The PDK used here is IHP SG13G2 with a modified .lib file: the timing, capacitance and power values were changed, while the .lef, .gds and wire RC files are unchanged. All results below are for the modified .lib, and differ from what the original PDK gives.

$ cat config.mk
export PLATFORM = ihp-sg13g2
export DESIGN_NAME = decodeshift
export DESIGN_NICKNAME = d
export VERILOG_FILES = /design/src/rtl/decodeshift_pkg.sv /design/src/rtl/decodeshift_decoder.sv /design/src/rtl/decodeshift.sv
export SDC_FILE = /design/constraint.sdc
export NUM_CORES = 1
export LEC_CHECK = 0
export BUFFER_PORTS_ARGS = -buffer_cell sg13g2_buf_4
export CAP_MARGIN = 15
export CORE_ASPECT_RATIO = 0.6
export CORE_MARGIN = 20
export CORE_UTILIZATION = 54
export CTS_BUF_LIST = sg13g2_buf_8
export DETAILED_ROUTE_END_ITERATION = 12
export LIB_FILES = /design/modified/sg13g2_stdcell_typ_1p20V_25C.lib
export PLACE_DENSITY_LB_ADDON = 0.25
export REMOVE_ABC_BUFFERS = 1
export SLEW_MARGIN = 5
export SYNTH_ARGS = -nofsm -noshare
export SYNTH_HDL_FRONTEND = slang
export SYNTH_SLANG_ARGS = --single-unit
$ cat constraint.sdc
create_clock -name clk -period 2 [get_ports clk]
set_input_delay 0.6 -clock clk [delete_from_list [all_inputs] [get_ports clk]]
set_output_delay 0.6 -clock clk [all_outputs]
set_load 0.02 [all_outputs]
$ cat src/rtl/decodeshift_pkg.sv
// rtl/decodeshift_pkg.sv - shared segment patterns, FSM states and widths for decodeshift
package decodeshift_pkg;

  localparam int SEG_BITS = 8;

  // Active-high {dp,g,f,e,d,c,b,a}; dp is never lit.
  localparam logic [SEG_BITS-1:0] SEG_0 = 8'h3F;
  localparam logic [SEG_BITS-1:0] SEG_1 = 8'h06;
  localparam logic [SEG_BITS-1:0] SEG_2 = 8'h5B;
  localparam logic [SEG_BITS-1:0] SEG_3 = 8'h4F;
  localparam logic [SEG_BITS-1:0] SEG_4 = 8'h66;
  localparam logic [SEG_BITS-1:0] SEG_5 = 8'h6D;
  localparam logic [SEG_BITS-1:0] SEG_6 = 8'h7D;
  localparam logic [SEG_BITS-1:0] SEG_7 = 8'h07;
  localparam logic [SEG_BITS-1:0] SEG_8 = 8'h7F;
  localparam logic [SEG_BITS-1:0] SEG_9 = 8'h6F;
  localparam logic [SEG_BITS-1:0] SEG_A = 8'h77;
  localparam logic [SEG_BITS-1:0] SEG_B = 8'h7C;
  localparam logic [SEG_BITS-1:0] SEG_C = 8'h39;
  localparam logic [SEG_BITS-1:0] SEG_D = 8'h5E;
  localparam logic [SEG_BITS-1:0] SEG_E = 8'h79;
  localparam logic [SEG_BITS-1:0] SEG_F = 8'h71;

  typedef enum logic [1:0] {
    IDLE,
    DATA,
    CLK
  } state_t;

  function automatic logic [SEG_BITS-1:0] seg_pattern(input logic [3:0] nibble);
    logic [SEG_BITS-1:0] p;
    case (nibble)
      4'h0: p = SEG_0;
      4'h1: p = SEG_1;
      4'h2: p = SEG_2;
      4'h3: p = SEG_3;
      4'h4: p = SEG_4;
      4'h5: p = SEG_5;
      4'h6: p = SEG_6;
      4'h7: p = SEG_7;
      4'h8: p = SEG_8;
      4'h9: p = SEG_9;
      4'hA: p = SEG_A;
      4'hB: p = SEG_B;
      4'hC: p = SEG_C;
      4'hD: p = SEG_D;
      4'hE: p = SEG_E;
      default: p = SEG_F;
    endcase
    return p;
  endfunction

endpackage

$ cat src/rtl/decodeshift_decoder.sv
// rtl/decodeshift_decoder.sv - combinational hex nibble to 7-segment pattern
module decodeshift_decoder
  import decodeshift_pkg::*;
(
  input  logic [3:0]          nibble,
  output logic [SEG_BITS-1:0] pattern
);

  assign pattern = seg_pattern(nibble);

endmodule

$ cat src/rtl/decodeshift.sv
// rtl/decodeshift.sv - snapshots a counter, decodes digits and shifts patterns out in parallel
module decodeshift
  import decodeshift_pkg::*;
#(
  parameter int DIGITS = 6
) (
  input  logic                  clk,
  input  logic                  reset,
  input  logic [4*DIGITS-1:0]   cnt_in,
  input  logic                  trigger,
  output logic [DIGITS-1:0]     segOut,
  output logic                  shiftOut
);

  state_t                state, state_nxt;
  logic [2:0]            idx, idx_nxt;
  logic [4*DIGITS-1:0]   cnt_q, cnt_nxt;
  logic [4*DIGITS-1:0]   dec_in;
  logic                  trig_q;
  logic [DIGITS-1:0]     seg_nxt;
  logic                  shift_nxt;
  logic [SEG_BITS-1:0]   pattern [DIGITS];

  // While idle the decoders look at the live value so the first bit is ready on the start edge.
  assign dec_in = (state == IDLE) ? cnt_in : cnt_q;

  for (genvar i = 0; i < DIGITS; i++) begin : g_dec
    decodeshift_decoder u_dec (
      .nibble  (dec_in[4*i +: 4]),
      .pattern (pattern[i])
    );
  end

  always_comb begin
    state_nxt = state;
    idx_nxt   = idx;
    cnt_nxt   = cnt_q;
    seg_nxt   = segOut;
    shift_nxt = shiftOut;
    case (state)
      IDLE: begin
        if (trigger && !trig_q) begin
          cnt_nxt   = cnt_in;
          idx_nxt   = 3'd7;
          shift_nxt = 1'b0;
          for (int i = 0; i < DIGITS; i++) seg_nxt[i] = pattern[i][SEG_BITS-1];
          state_nxt = DATA;
        end
      end
      DATA: begin
        shift_nxt = 1'b1;
        state_nxt = CLK;
      end
      CLK: begin
        shift_nxt = 1'b0;
        if (idx != 3'd0) begin
          idx_nxt = idx - 3'd1;
          for (int i = 0; i < DIGITS; i++) seg_nxt[i] = pattern[i][idx_nxt];
          state_nxt = DATA;
        end else begin
          seg_nxt   = '0;
          state_nxt = IDLE;
        end
      end
      default: begin
        seg_nxt   = '0;
        shift_nxt = 1'b0;
        state_nxt = IDLE;
      end
    endcase
  end

  always_ff @(posedge clk or posedge reset) begin
    if (reset) begin
      state    <= IDLE;
      idx      <= 3'd7;
      cnt_q    <= '0;
      trig_q   <= 1'b0;
      segOut   <= '0;
      shiftOut <= 1'b0;
    end else begin
      state    <= state_nxt;
      idx      <= idx_nxt;
      cnt_q    <= cnt_nxt;
      trig_q   <= trigger;
      segOut   <= seg_nxt;
      shiftOut <= shift_nxt;
    end
  end

endmodule

$ cat ihp-sg13g2_excerpts/config.mk
# Excerpt of ihp-sg13g2/config.mk
# A value set with ?= is a default, which the design's own settings replace.
export DONT_USE_CELLS += \
sg13g2_lgcp_1 \
sg13g2_sighold \
sg13g2_slgcp_1 \
sg13g2_dfrbp_2
export IO_PLACER_V ?= Metal2
export IO_PLACER_H ?= Metal3
export MIN_ROUTING_LAYER    ?= Metal2
export MAX_ROUTING_LAYER    ?= Metal5
$ cat ihp-sg13g2_excerpts/tech.lef
# Excerpt of ihp-sg13g2/lef/sg13g2_tech.lef
LAYER Metal1
  TYPE ROUTING ;
  DIRECTION HORIZONTAL ;
  PITCH 0.42 ;
  WIDTH 0.16 ;
END Metal1
LAYER Metal2
  TYPE ROUTING ;
  DIRECTION VERTICAL ;
  PITCH 0.48 ;
  WIDTH 0.20 ;
END Metal2
LAYER Metal3
  TYPE ROUTING ;
  DIRECTION HORIZONTAL ;
  PITCH 0.42 ;
  WIDTH 0.20 ;
END Metal3
LAYER Metal4
  TYPE ROUTING ;
  DIRECTION VERTICAL ;
  PITCH 0.48 ;
  WIDTH 0.20 ;
END Metal4
LAYER Metal5
  TYPE ROUTING ;
  DIRECTION HORIZONTAL ;
  PITCH 0.42 ;
  WIDTH 0.20 ;
END Metal5
# Excerpt of ihp-sg13g2/lef/sg13g2_stdcell.lef
SITE CoreSite
  CLASS CORE ;
  SIZE 0.48 BY 3.78 ;
END CoreSite
$ cat ihp-sg13g2_excerpts/setRC.tcl
# Excerpt of ihp-sg13g2/setRC.tcl
# Resistance in kohm and capacitance in pF, per um of wire. Final timing uses extracted values instead.
set_layer_rc -layer Metal2 -resistance 2.53519E-03 -capacitance 1.69121E-04
set_layer_rc -layer Metal3 -resistance 1.54329E-03 -capacitance 1.82832E-04
set_layer_rc -layer Metal4 -resistance 6.31424E-04 -capacitance 1.66454E-04
set_layer_rc -layer Metal5 -resistance 6.84051E-04 -capacitance 8.57431E-05
set_wire_rc -signal -resistance 2.07259E-03 -capacitance 1.73072E-04
set_wire_rc -clock -resistance 2.48603E-03 -capacitance 1.44812E-04
$ cat ihp-sg13g2_excerpts/modified/cells.lib
/* modified .lib (not the original values) */
/* An excerpt, not the whole library; the values are the modified ones that the flow read. Cells:
   for some kinds of gate, the type with the most total area after synthesis of run 1. It also
   covers part of the worst setup path after layout of run 1. Delay tables are given for some arcs
   of that path, cut to the rows and columns near its slews and loads. Of an arc's conditions, only
   those that set its delay on the path are kept. Further tables are examples, with their first few
   index points only. Everything else is left out. */
/* /design/modified/sg13g2_stdcell_typ_1p20V_25C.lib (modified) */
library (sg13g2_stdcell_typ_1p20V_25C) {
  delay_model : table_lookup;
  capacitive_load_unit (1,pf);
  leakage_power_unit : "1pW";
  time_unit : "1ns";
  voltage_unit : "1V";
  input_threshold_pct_fall : 50;
  input_threshold_pct_rise : 50;
  nom_voltage : 1.2;
  output_threshold_pct_fall : 50;
  output_threshold_pct_rise : 50;
  slew_lower_threshold_pct_fall : 20;
  slew_lower_threshold_pct_rise : 20;
  slew_upper_threshold_pct_fall : 80;
  slew_upper_threshold_pct_rise : 80;
  power_lut_template (POWER_7x7ds1) {
    variable_1 : input_transition_time;
    variable_2 : total_output_net_capacitance;
  }
  lu_table_template (TIMING_DELAY_7x7ds1) {
    variable_1 : input_net_transition;
    variable_2 : total_output_net_capacitance;
  }
  power_lut_template (passive_POWER_7x1ds1) {
    variable_1 : input_transition_time;
  }
  cell (sg13g2_a221oi_1) {
    area : 14.5152;
    cell_leakage_power : 194.163;
    pin (Y) {
      direction : "output";
      function : "!((A1*A2)+(B1*B2)+C1)";
      max_capacitance : 0.3;
      timing () {
        related_pin : "A1";
        timing_sense : negative_unate;
        timing_type : combinational;
        cell_rise (TIMING_DELAY_7x7ds1) {
          index_1 ("0.0186, 0.0966, 0.174");
          index_2 ("0.001, 0.0234");
          values ( \
            "0.0790246, 0.227439", \
            "0.100001, 0.249972", \
            "0.11456, 0.266957" \
          );
        }
      }
    }
    pin (A1) {
      direction : "input";
      capacitance : 0.00228424;
    }
    pin (A2) {
      direction : "input";
      capacitance : 0.0023119;
    }
    pin (B1) {
      direction : "input";
      capacitance : 0.00225189;
    }
    pin (B2) {
      direction : "input";
      capacitance : 0.00232585;
    }
    pin (C1) {
      direction : "input";
      capacitance : 0.00219904;
    }
  }
  cell (sg13g2_and2_1) {
    area : 9.072;
    cell_leakage_power : 276.596;
    pin (X) {
      direction : "output";
      function : "(A*B)";
      max_capacitance : 0.3;
      timing () {
        related_pin : "A";
        timing_sense : positive_unate;
        timing_type : combinational;
        cell_rise (TIMING_DELAY_7x7ds1) {
          index_1 ("0.0186, 0.0966");
          index_2 ("0.001, 0.0234, 0.039");
          values ( \
            "0.0417674, 0.0851017, 0.112635", \
            "0.0620469, 0.105994, 0.133479" \
          );
        }
      }
    }
    pin (A) {
      direction : "input";
      capacitance : 0.00236458;
    }
    pin (B) {
      direction : "input";
      capacitance : 0.00235859;
    }
  }
  cell (sg13g2_buf_1) {
    area : 7.2576;
    cell_leakage_power : 254.832;
    pin (X) {
      direction : "output";
      function : "A";
      max_capacitance : 0.3;
      timing () {
        related_pin : "A";
        timing_sense : positive_unate;
        timing_type : combinational;
        cell_fall (TIMING_DELAY_7x7ds1) {
          index_1 ("0.174, 0.3294, 0.6408");
          index_2 ("0.0234, 0.039, 0.0648, 0.108");
          values ( \
            "0.101348, 0.123084, 0.158791, 0.218281", \
            "0.120645, 0.142322, 0.17807, 0.237579", \
            "0.147109, 0.168807, 0.20447, 0.263772" \
          );
        }
      }
    }
    pin (A) {
      direction : "input";
      capacitance : 0.00224076;
    }
  }
  cell (sg13g2_buf_4) {
    area : 14.5152;
    pin (X) {
      direction : "output";
      function : "A";
      max_capacitance : 1.2;
      timing () {
        related_pin : "A";
        timing_sense : positive_unate;
        timing_type : combinational;
        cell_rise (TIMING_DELAY_7x7ds1) {
          index_1 ("0.0186, 0.0966, 0.174");
          index_2 ("0.001, 0.0936");
          values ( \
            "0.0439349, 0.0908126", \
            "0.0697884, 0.117399", \
            "0.0880828, 0.137227" \
          );
        }
      }
    }
    pin (A) {
      direction : "input";
      capacitance : 0.00366513;
    }
  }
  cell (sg13g2_dfrbpq_1) {
    area : 48.9888;
    cell_leakage_power : 1281.4;
    pin (Q) {
      direction : "output";
      function : "IQ";
      max_capacitance : 0.3;
      timing () {
        related_pin : "CLK";
        timing_sense : non_unate;
        timing_type : rising_edge;
        cell_rise (TIMING_DELAY_7x7ds1) {
          index_1 ("0.0186, 0.0966");
          index_2 ("0.001, 0.0234, 0.039");
          values ( \
            "0.115671, 0.163951, 0.196005", \
            "0.143473, 0.192179, 0.224319" \
          );
        }
      }
    }
    pin (CLK) {
      direction : "input";
      capacitance : 0.00224344;
      internal_power () {
        rise_power (passive_POWER_7x1ds1) {
          index_1 ("0.0186, 0.0966");
          values ( \
            "0.0209889, 0.0202549" \
          );
        }
      }
    }
    pin (D) {
      direction : "input";
      capacitance : 0.00114989;
    }
    pin (RESET_B) {
      direction : "input";
      capacitance : 0.00412019;
    }
    ff (IQ,IQN) {
      clear : "RESET_B'";
      clocked_on : "CLK";
      next_state : "D";
    }
  }
  cell (sg13g2_inv_1) {
    area : 5.4432;
    cell_leakage_power : 114.036;
    pin (Y) {
      direction : "output";
      function : "!(A)";
      max_capacitance : 0.3;
      timing () {
        related_pin : "A";
        timing_sense : negative_unate;
        timing_type : combinational;
        cell_rise (TIMING_DELAY_7x7ds1) {
          index_1 ("0.0186, 0.0966, 0.174");
          index_2 ("0.001, 0.0234");
          values ( \
            "0.0129558, 0.053485", \
            "0.025095, 0.0802488", \
            "0.0311594, 0.101449" \
          );
        }
      }
    }
    pin (A) {
      direction : "input";
      capacitance : 0.00217926;
    }
  }
  cell (sg13g2_mux2_1) {
    area : 18.144;
    cell_leakage_power : 322.704;
    pin (X) {
      direction : "output";
      function : "(!S*A0)+(S*A1)";
      max_capacitance : 0.3;
      timing () {
        related_pin : "S";
        timing_sense : negative_unate;
        timing_type : combinational;
        when : "(A0 * !A1)";
        cell_rise (TIMING_DELAY_7x7ds1) {
          index_1 ("0.0186, 0.0966, 0.174");
          index_2 ("0.001, 0.0234, 0.039");
          values ( \
            "0.0774265, 0.123819, 0.153086", \
            "0.0997382, 0.1462, 0.175477", \
            "0.113614, 0.160058, 0.189282" \
          );
        }
      }
      internal_power () {
        related_pin : "S";
        rise_power (POWER_7x7ds1) {
          index_1 ("0.0186, 0.0966");
          index_2 ("0.001, 0.0234, 0.039");
          values ( \
            "0.0127075, 0.0132403, 0.0132788", \
            "0.0125796, 0.0130854, 0.0131672" \
          );
        }
      }
    }
    pin (A0) {
      direction : "input";
      capacitance : 0.002002;
    }
    pin (A1) {
      direction : "input";
      capacitance : 0.00207692;
    }
    pin (S) {
      direction : "input";
      capacitance : 0.00363622;
    }
  }
  cell (sg13g2_nand2_1) {
    area : 7.2576;
    pin (Y) {
      direction : "output";
      function : "!(A*B)";
      max_capacitance : 0.3;
      timing () {
        related_pin : "B";
        timing_sense : negative_unate;
        timing_type : combinational;
        cell_fall (TIMING_DELAY_7x7ds1) {
          index_1 ("0.0186, 0.0966, 0.174");
          index_2 ("0.0234, 0.039, 0.0648");
          values ( \
            "0.117921, 0.17651, 0.273349", \
            "0.151855, 0.211166, 0.308243", \
            "0.18065, 0.242882, 0.341291" \
          );
        }
      }
    }
    pin (A) {
      direction : "input";
      capacitance : 0.0024819;
    }
    pin (B) {
      direction : "input";
      capacitance : 0.00256118;
    }
  }
  cell (sg13g2_nand2b_1) {
    area : 9.072;
    cell_leakage_power : 162.059;
    pin (Y) {
      direction : "output";
      function : "!(!A_N*B)";
      max_capacitance : 0.3;
    }
    pin (A_N) {
      direction : "input";
      capacitance : 0.00192827;
    }
    pin (B) {
      direction : "input";
      capacitance : 0.00260182;
    }
  }
  cell (sg13g2_nor2b_1) {
    area : 9.072;
    cell_leakage_power : 263.121;
    pin (Y) {
      direction : "output";
      function : "!(A+!B_N)";
      max_capacitance : 0.3;
      timing () {
        related_pin : "B_N";
        timing_sense : positive_unate;
        timing_type : combinational;
        cell_rise (TIMING_DELAY_7x7ds1) {
          index_1 ("0.0186, 0.0966");
          index_2 ("0.001, 0.0234");
          values ( \
            "0.0661394, 0.186943", \
            "0.0969947, 0.218026" \
          );
        }
      }
    }
    pin (A) {
      direction : "input";
      capacitance : 0.00289425;
    }
    pin (B_N) {
      direction : "input";
      capacitance : 0.00224327;
    }
  }
  cell (sg13g2_o21ai_1) {
    area : 9.072;
    cell_leakage_power : 322.932;
    pin (Y) {
      direction : "output";
      function : "!((A1+A2)*B1)";
      max_capacitance : 0.3;
      timing () {
        related_pin : "A1";
        timing_sense : negative_unate;
        timing_type : combinational;
        cell_rise (TIMING_DELAY_7x7ds1) {
          index_1 ("0.0186, 0.0966");
          index_2 ("0.001, 0.0234");
          values ( \
            "0.0507995, 0.169957", \
            "0.0724647, 0.194584" \
          );
        }
      }
      internal_power () {
        related_pin : "B1";
        rise_power (POWER_7x7ds1) {
          index_1 ("0.0186, 0.0966, 0.174");
          index_2 ("0.001, 0.0234");
          values ( \
            "0.00195054, 0.00254204", \
            "0.0017739, 0.00227019", \
            "0.00194467, 0.00210359" \
          );
        }
      }
    }
    pin (A1) {
      direction : "input";
      capacitance : 0.00350641;
    }
    pin (A2) {
      direction : "input";
      capacitance : 0.00347422;
    }
    pin (B1) {
      direction : "input";
      capacitance : 0.00333802;
    }
  }
  cell (sg13g2_or2_1) {
    area : 9.072;
    cell_leakage_power : 234.386;
    pin (X) {
      direction : "output";
      function : "(A+B)";
      max_capacitance : 0.3;
      timing () {
        related_pin : "A";
        timing_sense : positive_unate;
        timing_type : combinational;
        cell_rise (TIMING_DELAY_7x7ds1) {
          index_1 ("0.0186, 0.0966");
          index_2 ("0.001, 0.0234");
          values ( \
            "0.0411477, 0.0893089", \
            "0.0682772, 0.11682" \
          );
        }
      }
    }
    pin (A) {
      direction : "input";
      capacitance : 0.00202437;
    }
    pin (B) {
      direction : "input";
      capacitance : 0.00188364;
    }
  }
  cell (sg13g2_xnor2_1) {
    area : 14.5152;
    cell_leakage_power : 401.22;
    pin (Y) {
      direction : "output";
      function : "!(A^B)";
      max_capacitance : 0.3;
      timing () {
        related_pin : "A";
        timing_sense : non_unate;
        timing_type : combinational;
        cell_rise (TIMING_DELAY_7x7ds1) {
          index_1 ("0.0186, 0.0966, 0.174");
          index_2 ("0.001, 0.0234");
          values ( \
            "0.0565719, 0.193872", \
            "0.0852153, 0.227326", \
            "0.103009, 0.256222" \
          );
        }
      }
    }
    pin (A) {
      direction : "input";
      capacitance : 0.00601532;
    }
    pin (B) {
      direction : "input";
      capacitance : 0.00544449;
    }
  }
}
(results with the modified .lib)
# ---- Yosys cells after proc, flatten, opt, wreduce, memory -nomap -nowiden
# Memories as Yosys holds them, arrays and structs flattened.
# Cells that the tools add are included.
dict set report word_totals {
  in_bits 27
  register_bits 37
  mem_bits_ro 672
  n_memories 6
  output_inout_bits 7
  word_cells 51
}
# name words width read_ports rd_ports_with_merged_regs wr line_no
set mem_list {}
lappend mem_list {{(name not given)} 16 7 1 0 0 decodeshift_pkg.sv:32} ;# case (nibble)
lappend mem_list {{(name not given)} 16 7 1 0 0 decodeshift_pkg.sv:32}
lappend mem_list {{(name not given)} 16 7 1 0 0 decodeshift_pkg.sv:32}
lappend mem_list {{(name not given)} 16 7 1 0 0 decodeshift_pkg.sv:32}
lappend mem_list {{(name not given)} 16 7 1 0 0 decodeshift_pkg.sv:32}
lappend mem_list {{(name not given)} 16 7 1 0 0 decodeshift_pkg.sv:32}
dict set report classes {
  reduce_logical 8
  magnitude_cmp 1
  n_addsub 1
  n_bitwise 1
  eq_ne 4
  muxes 24
}
# operator count
set op_table {}
lappend op_table {{$mux W24} 1}
lappend op_table {{$bmux W1 S3} 6}
lappend op_table {{$pmux W6 S3} 1}
lappend op_table {{$mux W6} 2}
lappend op_table {{$mux W1} 8}
lappend op_table {{$mux W3} 2}
lappend op_table {{$pmux W2 S3} 1}
lappend op_table {{$pmux W3 S2} 1}
lappend op_table {{$lt A3 B4 Y1 const B} 1}
lappend op_table {{$reduce_and A2 Y1} 2}
lappend op_table {{$reduce_and A3 Y1} 1}
lappend op_table {{$reduce_bool A3 Y1} 1}
lappend op_table {{$sub A3 B1 Y3 const B} 1}
lappend op_table {{$eq A2 B1 Y1 const B} 1}
lappend op_table {{$eq A2 B2 Y1 const B} 1}
lappend op_table {{$logic_not A2 Y1} 1}
lappend op_table {{$mux W2} 1}
lappend op_table {{$ne A2 B1 Y1 const B} 1}
lappend op_table {{$ne A2 B2 Y1 const B} 1}
lappend op_table {{$pmux W1 S2} 1}
lappend op_table {{$reduce_bool A2 Y1} 1}
lappend op_table {{$logic_and A1 B1 Y1} 1}
lappend op_table {{$logic_not A1 Y1} 1}
lappend op_table {{$not A1 Y1} 1}

# ---- Logic depth before layout (Yosys ltp)
# Gate-level depths: netlist of run 1.
# An unclocked memory read counts as a cell.
dict set report depth {
  word_depth 7
  mapped_depth 11
  mapped_depth_nobuf 6
}

# ---- Cells and area by module
# From an unflattened synthesis of run 1, not the netlist that was laid out.
dict set report unflattened {
  cells_unflattened 408
  hier_area_um2 6048.3
}
# mod seq_area_each_um2 area_per_inst_um2 cells_per_inst instances
set by_module_without_submodules {}
lappend by_module_without_submodules {decodeshift 1763.6 3780.9 186 1}
lappend by_module_without_submodules {{decodeshift_decoder at g_dec[1].u_dec ...} 0.0 373.7 37 4}
lappend by_module_without_submodules {{decodeshift_decoder at g_dec[2].u_dec} 0.0 411.9 39 1}
lappend by_module_without_submodules {{decodeshift_decoder at g_dec[0].u_dec} 0.0 360.9 35 1}

# ---- Worst setup path after synthesis of run 1
# No wires, ideal clock.
dict set report synth_path {
  kind {input-to-reg}
  startpoint {in cnt_in[16]}
  endpoint {reg segOut[4]}
  n_path_buf 1
  setup_slack_ns 0.738
  stages 7
  t_arrival_ns 1.167
  t_required_ns 1.906
  setup_time_ns 0.094
  path_cell_list {buf_1 > xnor2_1 > nor3_1 > nor3_1 > or4_1 > a221oi_1 > a221oi_1}
}
dict set report synth_between {
  elab_chain_len 6
}
# element line_no
set synth_lines {}
lappend synth_lines {{start, declared} decodeshift.sv:9} ;# input logic [4*DIGITS-1:0] cnt_in,
lappend synth_lines {{$mux W24} decodeshift.sv:25} ;# assign dec_in = (state == IDLE) ? cnt_in : cnt_q;
lappend synth_lines {{$mem_v2 Z16 W7} n/a}
lappend synth_lines {{$bmux W1 S3} decodeshift.sv:58} ;# for (int i = 0; i < DIGITS; i++) seg_nxt[i] = pattern[i][idx_nxt];
lappend synth_lines {{$mux W1 (implied by the code)} decodeshift.sv:58}
lappend synth_lines {{$mux W6} decodeshift.sv:56} ;# if (idx != 3'd0) begin
lappend synth_lines {{$pmux W6 S3} decodeshift.sv:40} ;# case (state)
lappend synth_lines {{end signal, assigned} decodeshift.sv:86} ;# segOut <= seg_nxt;
lappend synth_lines {{end, declared} decodeshift.sv:11} ;# output logic [DIGITS-1:0] segOut,
# No other way between the ends. The select of a mux whose other input is x is not followed.
# A chain may end at the register's enable or synchronous reset.

# ---- Final worst setup path of run 1
dict set report layout_path {
  startpoint {in trigger}
  endpoint {reg cnt_q[5]}
}
dict set report layout_between {
  elab_chain_len 2
}
# element line_no
set layout_lines {}
lappend layout_lines {{start, declared} decodeshift.sv:10} ;# input logic trigger,
lappend layout_lines {{$logic_and A1 B1 Y1} decodeshift.sv:42} ;# if (trigger && !trig_q) begin
lappend layout_lines {{$reduce_and A2 Y1 (no source line)} n/a}
lappend layout_lines {{end signal, assigned} decodeshift.sv:84} ;# cnt_q <= cnt_nxt;
lappend layout_lines {{end, declared} decodeshift.sv:17} ;# logic [4*DIGITS-1:0] cnt_q, cnt_nxt;
# No other way between the ends.

# ---- Use of the excerpt's cells after synthesis of run 1
# cell_type count total_area_um2
set synth_cells_by_type {}
lappend synth_cells_by_type {dfrbpq_1 36 1763.6}
lappend synth_cells_by_type {mux2_1 83 1506.0}
lappend synth_cells_by_type {o21ai_1 51 462.7}
lappend synth_cells_by_type {buf_1 60 435.5}
lappend synth_cells_by_type {a221oi_1 27 391.9}
lappend synth_cells_by_type {nor2b_1 42 381.0}
lappend synth_cells_by_type {nand2b_1 41 372.0}
lappend synth_cells_by_type {nand2_1 42 304.8}
lappend synth_cells_by_type {and2_1 15 136.1}
lappend synth_cells_by_type {inv_1 22 119.8}
lappend synth_cells_by_type {buf_4 7 101.6}
lappend synth_cells_by_type {xnor2_1 6 87.1}
lappend synth_cells_by_type {or2_1 7 63.5}
lappend synth_cells_by_type {{other types (18)} 200 2108.0}
lappend synth_cells_by_type {{all cells} 639 8233.4}

# ---- Slew, load and delay along the final worst setup path of run 1
# Loads are pin plus wire capacitance. Wire resistance can move a delay away from a plain table lookup.
dict set report layout_path_start {
  kind {input-to-reg}
  input_arrival_ns 0.6000
}
# cell_type pins edge_in_out input_wire_delay_ns input_slew_ns fanout load_pF cell_delay_ns
set layout_path_arcs {}
lappend layout_path_arcs {buf_4 {A -> X} {rise -> rise} 0.0001 0.0001 2 0.0057 0.0402}
lappend layout_path_arcs {nor2b_1 {B_N -> Y} {rise -> rise} 0.0001 0.0141 2 0.0160 0.1452}
lappend layout_path_arcs {nand2_1 {B -> Y} {rise -> fall} 0.0003 0.1337 8 0.0597 0.3044}
lappend layout_path_arcs {buf_1 {A -> X} {fall -> fall} 0.0007 0.3147 8 0.0454 0.1487}
lappend layout_path_arcs {mux2_1 {S -> X} {fall -> rise} 0.0010 0.0913 1 0.0042 0.1048}
dict set report layout_capture {
  t_arrival_ns 1.3453
  t_required_ns 2.0157
  setup_slack_ns 0.6704
}

(results with the modified .lib)
==> summary.md, run 1 <==
| Metric | Value |
|---|---|
| Num CTS Buffers | `9` |
| Worst-path clk slew | `roughly 10 ps` |
| Crit path capture type | `flip-flop` |
| Register bit total from synthesis | `36` |
| Critical-path maximum fanout | `8` |
| Vias per cell | `just under 7` |
| TritonCTS clock tree | `done` |
| Routed WL | `about 19 mm` |
| DR WL/cell | `about 28 um` |
| Hold Crit Class | `reg -> reg` |
| Fin worst setup slack | `about 670 ps` |
| Clock buffer depth | `2` |
| Final setup viols | `0` |
| Combinational power share | `53.8%` |
| Final core utilization | `60.0%` |
| Max-fanout violation count | `0` |
| Sw power | `2.25 mW` |
| Post-Syn Instances | `approximately 640` |
| Worst path cell trace | `buf_4 -> nor2b_1 -> nand2_1 -> buf_1 -> mux2_1` |
| Core box area | `14,400 um^2` |
| First-pass GRT wire length | `about 30 mm` |
| # Taps | `0` |
| Row cnt | `24` |
| Slowest-stage cell, CP | `nand2_1` |
| DP Worst Slack | `just under 600 ps` |
| Critical path class | `in -> reg` |
| # port buffers | `33` |
| CP Buf/Inv Count | `2` |
| Synth unique cells | `31` |
| Seq/Total Area, Yosys | `a little over a fifth` |
| Drt drc | `0` |
| Wire length on Metal3 | `9.43 mm` |
| Clock share of power | `under 10%` |
| Post-synthesis area per instance | `about 13 um^2` |
| RSZ-0062 raised after global routing | `false` |
| Share of cells above drive strength 1 | `6.42%` |
| Clk sinks | `36` |
| Sequential power share | `~39%` |
| H-tree Lvls | `3` |
| XOR/XNOR Fraction of Synth Area | `1.76%` |
| Startpoint types | `primary input` |
| Peak Freq | `752 MHz` |
| Fin crit period | `about 1300 ps` |
| Placed cell areas | `about 8400 um^2` |
| Synth Flop Type | `dfrbpq_1` |
| Part of the cycle the worst path needs | `66.5%` |
| Main combinational cell family by area after synthesis | `simple AND/OR/NAND/NOR gates` |
| Crit path largest cell delay | `about 300 ps` |
| CP top delay family | `simple AND/OR/NAND/NOR gates` |
| Post-detail-place hpwl | `approximately 15 mm` |
| Die height | `136 um` |
| Leakage power | `approximately 700 nW` |
| Worst EP arrival | `between 1000 and 1500 ps` |
| Length of routed Metal4 wiring | `between 1 and 1.5 mm` |
| Clk root buf | `buf_8` |
| Ys Warns | `1` |
| Clock Latency Late Sink | `roughly 100 ps` |
| Area growth syn-to-layout | `4.96%` |
| Hold Fails Final Rpt | `0` |
| Rel. slew slack | `a little over four fifths` |
| Worst-Margin Slew | `387 ps` |
| Overall Global Routing Usage | `9.48%` |
| Die W | `about 200 um` |
| GP Congestion | `0.517` |
| Power Density | `between 800 and 900 nW/um^2` |
| Design Area, Final | `a little under 9000 um^2` |
| Status | `complete, no violations` |
| Max rail drop VDD | `about 16,000 uV` |
| Hold-fix buffers at CTS | `0` |
| Post-CTS resize count | `0` |
| Metal4 global-route usage | `less than 1%` |
| Die Footprint | `27,100 um^2` |
| DR vias | `~4,700` |
| Vias in the first global route | `roughly 4,700` |
| Effective utilization at floorplan | `57.1%` |
| Critical Path RT | `approximately 2000 ps` |
| Complex-gate fraction of the synthesized area | `18.3%` |
| Post-synthesis cell area | `a little over 8000 um^2` |
| Final total power | `7.66 mW` |
| Post-DRT Antenna Nets | `0` |
| Io pins | `34` |
| Switching Share | `a little under 30%` |
| Post-CTS setup buffers | `0` |
| Setup_tns | `0 ps` |
| Ant. Diodes | `0` |
| Top Usage Layer GRT | `Metal2` |
| Grt Metal2 use | `21.9%` |
| Antenna violations before repair | `0` |
| Largest net degree at the start of global routing | `9` |
| Post-synthesis mux area share | `between 10% and 20%` |
| 1st-iter DRT viols | `slightly above 400` |
| GRT Metal3 Usage | `between 15 and 20%` |
| GRT overflow | `0` |
| Max Clock Skew | `approximately 2.6 ps` |
| Pins Over Slew Limit | `0` |
| First-pass DRT Iterations | `5` |
| Fin nets | `695` |
| Internal power | `about 5.4 mW` |
| Metal2 Wirelength | `a little over 8 mm` |
| Max-Cap Viols | `0` |
| Simple-gate share of the synthesized area | `28.6%` |
-- metrics by stage --
stage,std cells,hold slack (ps)
after floorplan,556,211
after global placement,657,204
after detailed placement,657,214
after CTS,670,219
after global routing,670,223
final,670,218
-- tightest hold or removal path: stages (launching register included) --
cell      delay [ps]
dfrbpq_1         120
nand2_1           30
o21ai_1           30
-- cell usage in the layout, fill, tap and decap left out, drive strengths merged --
| cell type | n |
|---|---|
| nand2 | 42 |
| nor4 | 17 |
| or4 | 2 |
| buf | 110 |
| a21oi | 35 |
| nand3b | 9 |
| o21ai | 51 |
| nor2 | 38 |
| mux4 | 1 |
| nor2b | 42 |
| xnor2 | 6 |
| a221oi | 27 |
| or2 | 7 |
| nand2b | 41 |
| nor3 | 21 |
| and2 | 15 |
| dfrbpq | 36 |
| mux2 | 83 |
| xor2 | 4 |
| nand4 | 4 |
| and4 | 1 |
| nand3 | 20 |
| and3 | 4 |
| inv | 26 |
| a22oi | 10 |
| a21o | 18 |
-- cell usage after synthesis (11+ instances only) --
cell,count,share of area [%]
inv_1,22,1.5
nor3_1,21,2.3
o21ai_1,51,5.6
and2_1,15,1.7
a221oi_1,27,4.8
mux2_1,83,18
nor4_1,16,2.1
buf_1,60,5.3
dfrbpq_1,36,21
nor2b_1,42,4.6
a21oi_1,35,3.9
buf_2,11,1.2
nand2_1,42,3.7
nand3_1,20,2.2
nand2b_1,41,4.5
nor2_1,38,3.3
a21o_1,18,2.8
-- power groups by stage --
stage,Clock [mW],Sequential (mW),Combinational [mW]
CTS,0.584,2.95,4.05
detailed placement,0,2.96,4.04
global placement,0,2.95,3.95
floorplan,0,3.01,3.06
finish,0.580,2.96,4.12
global route,0.617,2.99,4.43
-- final timing paths --
check                           startpoint         to  slack [ps]  cells past startpoint
worst max-delay path               trigger   cnt_q[5]         670                      5
worst min-delay path             cnt_q[22]  cnt_q[22]         220                      2
worst max register to register    shiftOut  segOut[2]         700                     10
worst min register to register   cnt_q[22]  cnt_q[22]         220                      2
max in group asynchronous            reset   cnt_q[6]         970                      4
min in group asynchronous            reset   cnt_q[0]         720                      2
-- routing by layer --
| layer | vias up | share of wire (%) |
|---|---|---|
| Metal1 | 2318 | - |
| Metal4 | 4 | 5.6 |
| Metal2 | 2118 | 44 |
| Metal3 | 223 | 50 |
| Metal5 | - | 0.20 |
-- registers in the layout (all words and copies together), names as in the netlist --
| signal | cells |
|---|---|
| cnt_q | 24 |
| idx | 3 |
| segOut | 6 |
| shiftOut | 1 |
| state | 1 |
| trig_q | 1 |
-- cell families after synthesis --
group,Yosys count
xor gates and xnor gates,10
DFF,36
and+or+nand+nor,263
AOI/OAI and AO/OA,141
muxes,84
buffers and inverters,105
-- area by class of cell --
cell class	count	area (um^2)
fill	776	5770
multi-input combinational	498	5550
sequential	36	1760
timing repair buffer	101	973
clock buffer	9	212
inverter	22	120
clock inverter	4	21.8
Power figures use the tool's default switching activity.
==> run 2, diff against run 1 <==
==> constraint.sdc (replaced) <==
create_clock -name clk -period 1.2 [get_ports clk]
set_input_delay 0.36 -clock clk [delete_from_list [all_inputs] [get_ports clk]]
set_output_delay 0.36 -clock clk [all_outputs]
set_load 0.02 [all_outputs]
(results with the modified .lib)
==> run 2 against run 1 <==
Net effect:
- wire length grew 1.5%
- clock skew is essentially flat
- register-to-register slack lost 620 ps
- clock-buffer cell count unchanged
- utilization rose by 1.0 points
- critical path type is now reg -> reg
- non-clock buffer count grew 18
- die area did not move
==> summary.md, run 2 (synthesis results as in run 1) <==
| Metric | Value |
|---|---|
| Hold Crit Class | `reg -> reg` |
| Post-DRT Antenna Nets | `0 (unchanged)` |
| Hold-fix buffers at CTS | `0 (unchanged)` |
| Vias per cell | `6.92 (-0.59%)` |
| Critical path class | `reg -> reg` |
| First-pass GRT wire length | `30.5 mm (+1.6%)` |
| First-pass DRT Iterations | `5 (unchanged)` |
| DP Worst Slack | `110 ps (-480 ps)` |
| Ant. Diodes | `0 (unchanged)` |
| # port buffers | `33 (unchanged)` |
| Final core utilization | `61.0% (+1.0 points)` |
| Area growth syn-to-layout | `6.72%` |
| Crit path largest cell delay | `190 ps (-110 ps)` |
| GRT overflow | `0 (unchanged)` |
| Post-CTS resize count | `0 (unchanged)` |
| Drt drc | `0 (unchanged)` |
| Max-Cap Viols | `0 (unchanged)` |
| H-tree Lvls | `3 (unchanged)` |
| Power Density | `1470 nW/um^2 (+66%)` |
| Clock Latency Late Sink | `100 ps (about the same)` |
| Overall Global Routing Usage | `9.66% (+0.18 points)` |
| Largest net degree at the start of global routing | `9 (unchanged)` |
| Leakage power | `667 nW (-3.2%)` |
| Clock buffer depth | `2 (unchanged)` |
| Post-detail-place hpwl | `15.0 mm (+1.9%)` |
| Slowest-stage cell, CP | `dfrbpq_1` |
| TritonCTS clock tree | `done` |
| # Taps | `0 (unchanged)` |
| Die Footprint | `27,100 um^2 (unchanged)` |
| Filler cells | `806 (+3.9%)` |
| Vias in the first global route | `4,799 (+2.4%)` |
| Share of cells above drive strength 1 | `7.41% (+0.99 points)` |
| Die height | `136 um (unchanged)` |
| Effective utilization at floorplan | `57.1% (unchanged)` |
| Placed Cells | `675 (+2.7%)` |
| GP Congestion | `0.523 (+1.2%)` |
| Post-CTS setup buffers | `0 (unchanged)` |
| Peak Freq | `slightly below 900 MHz` |
| Row cnt | `24 (unchanged)` |
| Commonest non-fill, non-tap cell in the layout | `mux2_1` |
| Clk root buf | `buf_8` |
| Antenna violations before repair | `0 (unchanged)` |
| Fin worst setup slack | `81.4 ps (-589 ps)` |
| Status | `complete, no violations` |
| Pins Over Slew Limit | `0 (unchanged)` |
| Max Clock Skew | `2.96 ps (+0.375 ps)` |
| DR WL/cell | `27.6 um (-1.1%)` |
| Fin crit period | `1120 ps` |
| Most frequent cells in the layout | `mux2_1, buf_1, o21ai_1` |
| Final setup viols | `0 (unchanged)` |
| Worst EP arrival | `1130 ps (-220 ps)` |
| Critical Path RT | `1210 ps (-810 ps)` |
| Hold slack | `209 ps (-9.68 ps)` |
| Core box area | `14,400 um^2 (unchanged)` |
| Crit path capture type | `flip-flop` |
| Worst-path clk slew | `20 ps (about the same)` |
| Hold Fails Final Rpt | `0 (unchanged)` |
| DR vias | `4,760 (+2.1%)` |
| Routed WL | `19.0 mm (+1.5%)` |
| Part of the cycle the worst path needs | `93.2%` |
| Max-fanout violation count | `0 (unchanged)` |
| Io pins | `34 (unchanged)` |
| Num CTS Buffers | `9 (unchanged)` |
| Most flop-heavy register | `cnt_q` |
| 1st-iter DRT viols | `451 (+8.9%)` |
| Largest registers | `cnt_q (24), segOut (6), idx (3)` |
| Max rail drop VDD | `17,100 uV (+8.4%)` |
| Die W | `199 um (unchanged)` |
| RSZ-0062 raised after global routing | `false` |
| Fin nets | `713 (+2.6%)` |
| Rel. slew slack | `89.0% (+4.4 points)` |
| Layout Cells excl Fill | `688 (+2.7%)` |
| Max FFs per register | `24 (unchanged)` |
| Clk sinks | `36 (unchanged)` |
| Worst-Margin Slew | `277 ps (-111 ps)` |
| Startpoint types | `flip-flop` |
| Worst path cell trace | `or2_1 -> buf_1 -> buf_1 -> mux2_1 -> a22oi_1 -> nand3b_1 -> nand3_1 -> a22oi_1` |
| Critical-path maximum fanout | `8 (unchanged)` |
==> run 2: changes by cell type in the layout (fill, tap and decap cells not counted), sizes merged <==
cell	change
buf	+18
==> run 2: worst paths after layout <==
check,start,end,slack [ps],cells after the start
worst max-delay path,shiftOut,segOut[2],80,8
worst min-delay path,cnt_q[22],cnt_q[22],210,2
worst max register to register,shiftOut,segOut[2],80,8
worst min register to register,cnt_q[22],cnt_q[22],210,2
max in group asynchronous,reset,cnt_q[8],530,3
min in group asynchronous,reset,idx[0],490,2
==> run 2: metrics by stage <==
step           power [mW]  TNS, ps  cell area (um^2)
6_report             13.0        0              8790
5_1_grt              13.6        0              8790
4_1_cts              12.9        0              8790
3_5_place_dp         11.9        0              8550
3_3_place_gp         11.7        0              8550
2_1_floorplan        10.1   -21610              7440
==> run 2: where the power goes <==
part	total (mW)	switching [mW]	internal [mW]
registers	4.92	0.406	4.51
logic	7.06	3.06	4.01
clock network	0.978	0.348	0.630
total	13.0	3.81	9.15
==> run 2: final cells by class <==
cell class | count | area (um^2) | area share [%]
Clock inverter | 4 | 21.8 | 0.248
Timing Repair Buffer | 119 | 1120 | 12.7
Sequential cell | 36 | 1760 | 20.1
Inverter | 22 | 120 | 1.36
Clock buffer | 9 | 212 | 2.42
Multi-Input combinational cell | 498 | 5550 | 63.2
==> run 2: critical path, delay by kind of cell (launching register included) <==
family	cells	cell delay [ps]
muxes	1	160
DFF	1	190
AOI/OAI and AO/OA	2	140
and+or+nand+nor	3	290
buffers and inverters	2	250
==> run 2: metal layers <==
layer	wire [um]	up-vias	GRT usage, %
Metal1	-	2352	-
Metal2	8540	2191	22.2
Metal3	9260	198	17.0
Metal4	992	19	0
Metal5	199	-	0
==> run 3, diff against run 2 <==
--- a/config.mk
+++ b/config.mk
@@ -13,6 +13,7 @@
 export CTS_BUF_LIST = sg13g2_buf_8
 export DETAILED_ROUTE_END_ITERATION = 12
 export LIB_FILES = /design/modified/sg13g2_stdcell_typ_1p20V_25C.lib
+export MAX_ROUTING_LAYER = Metal4
 export PLACE_DENSITY_LB_ADDON = 0.25
 export REMOVE_ABC_BUFFERS = 1
 export SLEW_MARGIN = 5
(results with the modified .lib)
==> run 3 against run 2 <==
Net effect:
- clock skew is essentially flat
- combinational power hardly changed
- non-clock buffer count unchanged
- maximum frequency up 1.1%
- critical path type unchanged
==> summary.md, run 3 (synthesis results as in run 1) <==
| Metric | Value |
|---|---|
| Startpoint types | `flip-flop` |
| CP top delay family | `compound AO/OA/AOI/OAI gates` |
| Most frequent cells in the layout | `mux2_1, buf_1, o21ai_1` |
| Vias in the first global route | `4,836 (+0.77%)` |
| Post-CTS resize count | `0 (unchanged)` |
| Largest net degree at the start of global routing | `9 (unchanged)` |
| Post-detail-place hpwl | `15.0 mm (unchanged)` |
| First-pass GRT wire length | `30.5 mm (+0.21%)` |
| Die Footprint | `27,100 um^2 (unchanged)` |
| Design Area, Final | `8790 um^2 (unchanged)` |
| Wire length on Metal3 | `9.45 mm (+2.0%)` |
| Crit path largest cell delay | `180 ps (about the same)` |
| Critical-path maximum fanout | `8 (unchanged)` |
| Power Density | `1480 nW/um^2 (+0.21%)` |
| Clk root buf | `buf_8` |
| Clock Latency Late Sink | `100 ps (about the same)` |
| Post-CTS setup buffers | `0 (unchanged)` |
| Hold-fix buffers at CTS | `0 (unchanged)` |
| Rel. slew slack | `88.3% (-0.62 points)` |
| Max Clock Skew | `3.20 ps (+0.241 ps)` |
| 1st-iter DRT viols | `395 (-12%)` |
| Largest registers | `cnt_q (24), segOut (6), idx (3)` |
| Share of cells above drive strength 1 | `7.41% (unchanged)` |
| DR vias | `4,730 (-0.63%)` |
| Antenna violations before repair | `0 (unchanged)` |
| Hold slack | `209 ps (+0.492 ps)` |
| Pins Over Slew Limit | `0 (unchanged)` |
| Fin crit period | `1110 ps (-12.0 ps)` |
| DR WL/cell | `27.6 um (about the same)` |
| Peak Freq | `904 MHz (+1.1%)` |
| Part of the cycle the worst path needs | `92.2% (-1.0 points)` |
| Slowest-stage cell, CP | `dfrbpq_1` |
| H-tree Lvls | `3 (unchanged)` |
| Clock buffer depth | `2 (unchanged)` |
| Setup_tns | `0 ps (unchanged)` |
| RSZ-0062 raised after global routing | `false` |
| Commonest non-fill, non-tap cell in the layout | `mux2_1` |
| Effective utilization at floorplan | `57.1% (unchanged)` |
| Vias per cell | `6.88 (-0.63%)` |
| # Taps | `0 (unchanged)` |
| Crit path capture type | `flip-flop` |
| Post-DRT Antenna Nets | `0 (unchanged)` |
| Critical Path RT | `1210 ps (about the same)` |
| Final core utilization | `61.0% (unchanged)` |
| # port buffers | `33 (unchanged)` |
| Worst-Margin Slew | `292 ps (+15.6 ps)` |
| CP Buf/Inv Count | `2 (unchanged)` |
| GP Congestion | `0.648 (+24%)` |
| Hold Crit Class | `reg -> reg` |
| Max-fanout violation count | `0 (unchanged)` |
| Num CTS Buffers | `9 (unchanged)` |
| Worst EP arrival | `1120 ps (about the same)` |
| Fin nets | `713 (unchanged)` |
| Length of routed Metal4 wiring | `752 um (-24%)` |
| Max-Cap Viols | `0 (unchanged)` |
| Die W | `199 um (unchanged)` |
| Worst-path clk slew | `20 ps (about the same)` |
| GRT overflow | `0 (unchanged)` |
| Clk sinks | `36 (unchanged)` |
| Hold Fails Final Rpt | `0 (unchanged)` |
| Placed cell areas | `8550 um^2 (unchanged)` |
| TritonCTS clock tree | `done` |
| Routed WL | `19.0 mm (about the same)` |
| First-pass DRT Iterations | `5 (unchanged)` |
| Leakage power | `667 nW (unchanged)` |
| Area growth syn-to-layout | `6.72% (unchanged)` |
| Ant. Diodes | `0 (unchanged)` |
| Max rail drop VDD | `17,200 uV (+0.11%)` |
| Io pins | `34 (unchanged)` |
| Drt drc | `0 (unchanged)` |
| Core box area | `14,400 um^2 (unchanged)` |
| Critical path class | `reg -> reg` |
| Status | `complete, no violations` |
| Row cnt | `24 (unchanged)` |
| Filler cells | `806 (unchanged)` |
| Worst path cell trace | `or2_1 -> buf_1 -> buf_1 -> mux2_1 -> and2_1 -> a221oi_1 -> a221oi_1 -> a22oi_1` |
| Final setup viols | `0 (unchanged)` |
| Max FFs per register | `24 (unchanged)` |
| Die height | `136 um (unchanged)` |
| Overall Global Routing Usage | `13.5% (+3.8 points)` |
| Metal2 Wirelength | `8.79 mm (+2.9%)` |
| Most flop-heavy register | `cnt_q` |
## run 3: cell counts in the layout (fill, tap and decap cells not counted)
Identical to the previous run, type by type.
## run 3: final cells by class
class,count,area [um^2],area share (%)
clock buffers,9,212,2.42
multi-input cells,498,5550,63.2
clock inverters,4,21.8,0.248
repair buffers,119,1120,12.7
inverters,22,120,1.36
flip-flops and latches,36,1760,20.1
## run 3: metal layers
metal | part of all wire, % | up-vias | track usage (%)
Metal1 | - | 2352 | -
Metal5 | 0 | - | -
Metal4 | 4.0 | 0 | 0
Metal3 | 50 | 171 | 17.0
Metal2 | 46 | 2207 | 22.2
## run 3: stage by stage
| step | setup WS [ps] | power [mW] | cells |
|---|---|---|---|
| final | 93.4 | 13.0 | 688 |
| after global placement | 152 | 11.7 | 675 |
| after detailed placement | 110 | 11.9 | 675 |
| after global routing | 26.0 | 13.6 | 688 |
| after CTS | 104 | 12.9 | 688 |
| after floorplan | -722 | 10.1 | 556 |
## run 3: where the power goes
| group | total [mW] | switching [mW] | internal (mW) |
|---|---|---|---|
| Combinational | 7.08 | 3.08 | 4.01 |
| Clock | 0.982 | 0.351 | 0.630 |
| Sequential | 4.92 | 0.408 | 4.51 |
## run 3: tightest hold or removal path: stages (launching register included)
cell and delay [ps]:
dfrbpq_1 120, nand2_1 30, o21ai_1 30
## run 3: path summary, 6_finish.rpt
path	from	to	slack (ps)	depth (start not counted)
max	shiftOut	segOut[2]	90	8
max in group asynchronous	reset	cnt_q[13]	530	3
min reg2reg	cnt_q[22]	cnt_q[22]	210	2
min	cnt_q[22]	cnt_q[22]	210	2
max reg2reg	shiftOut	segOut[2]	90	8
min in group asynchronous	reset	idx[0]	490	2
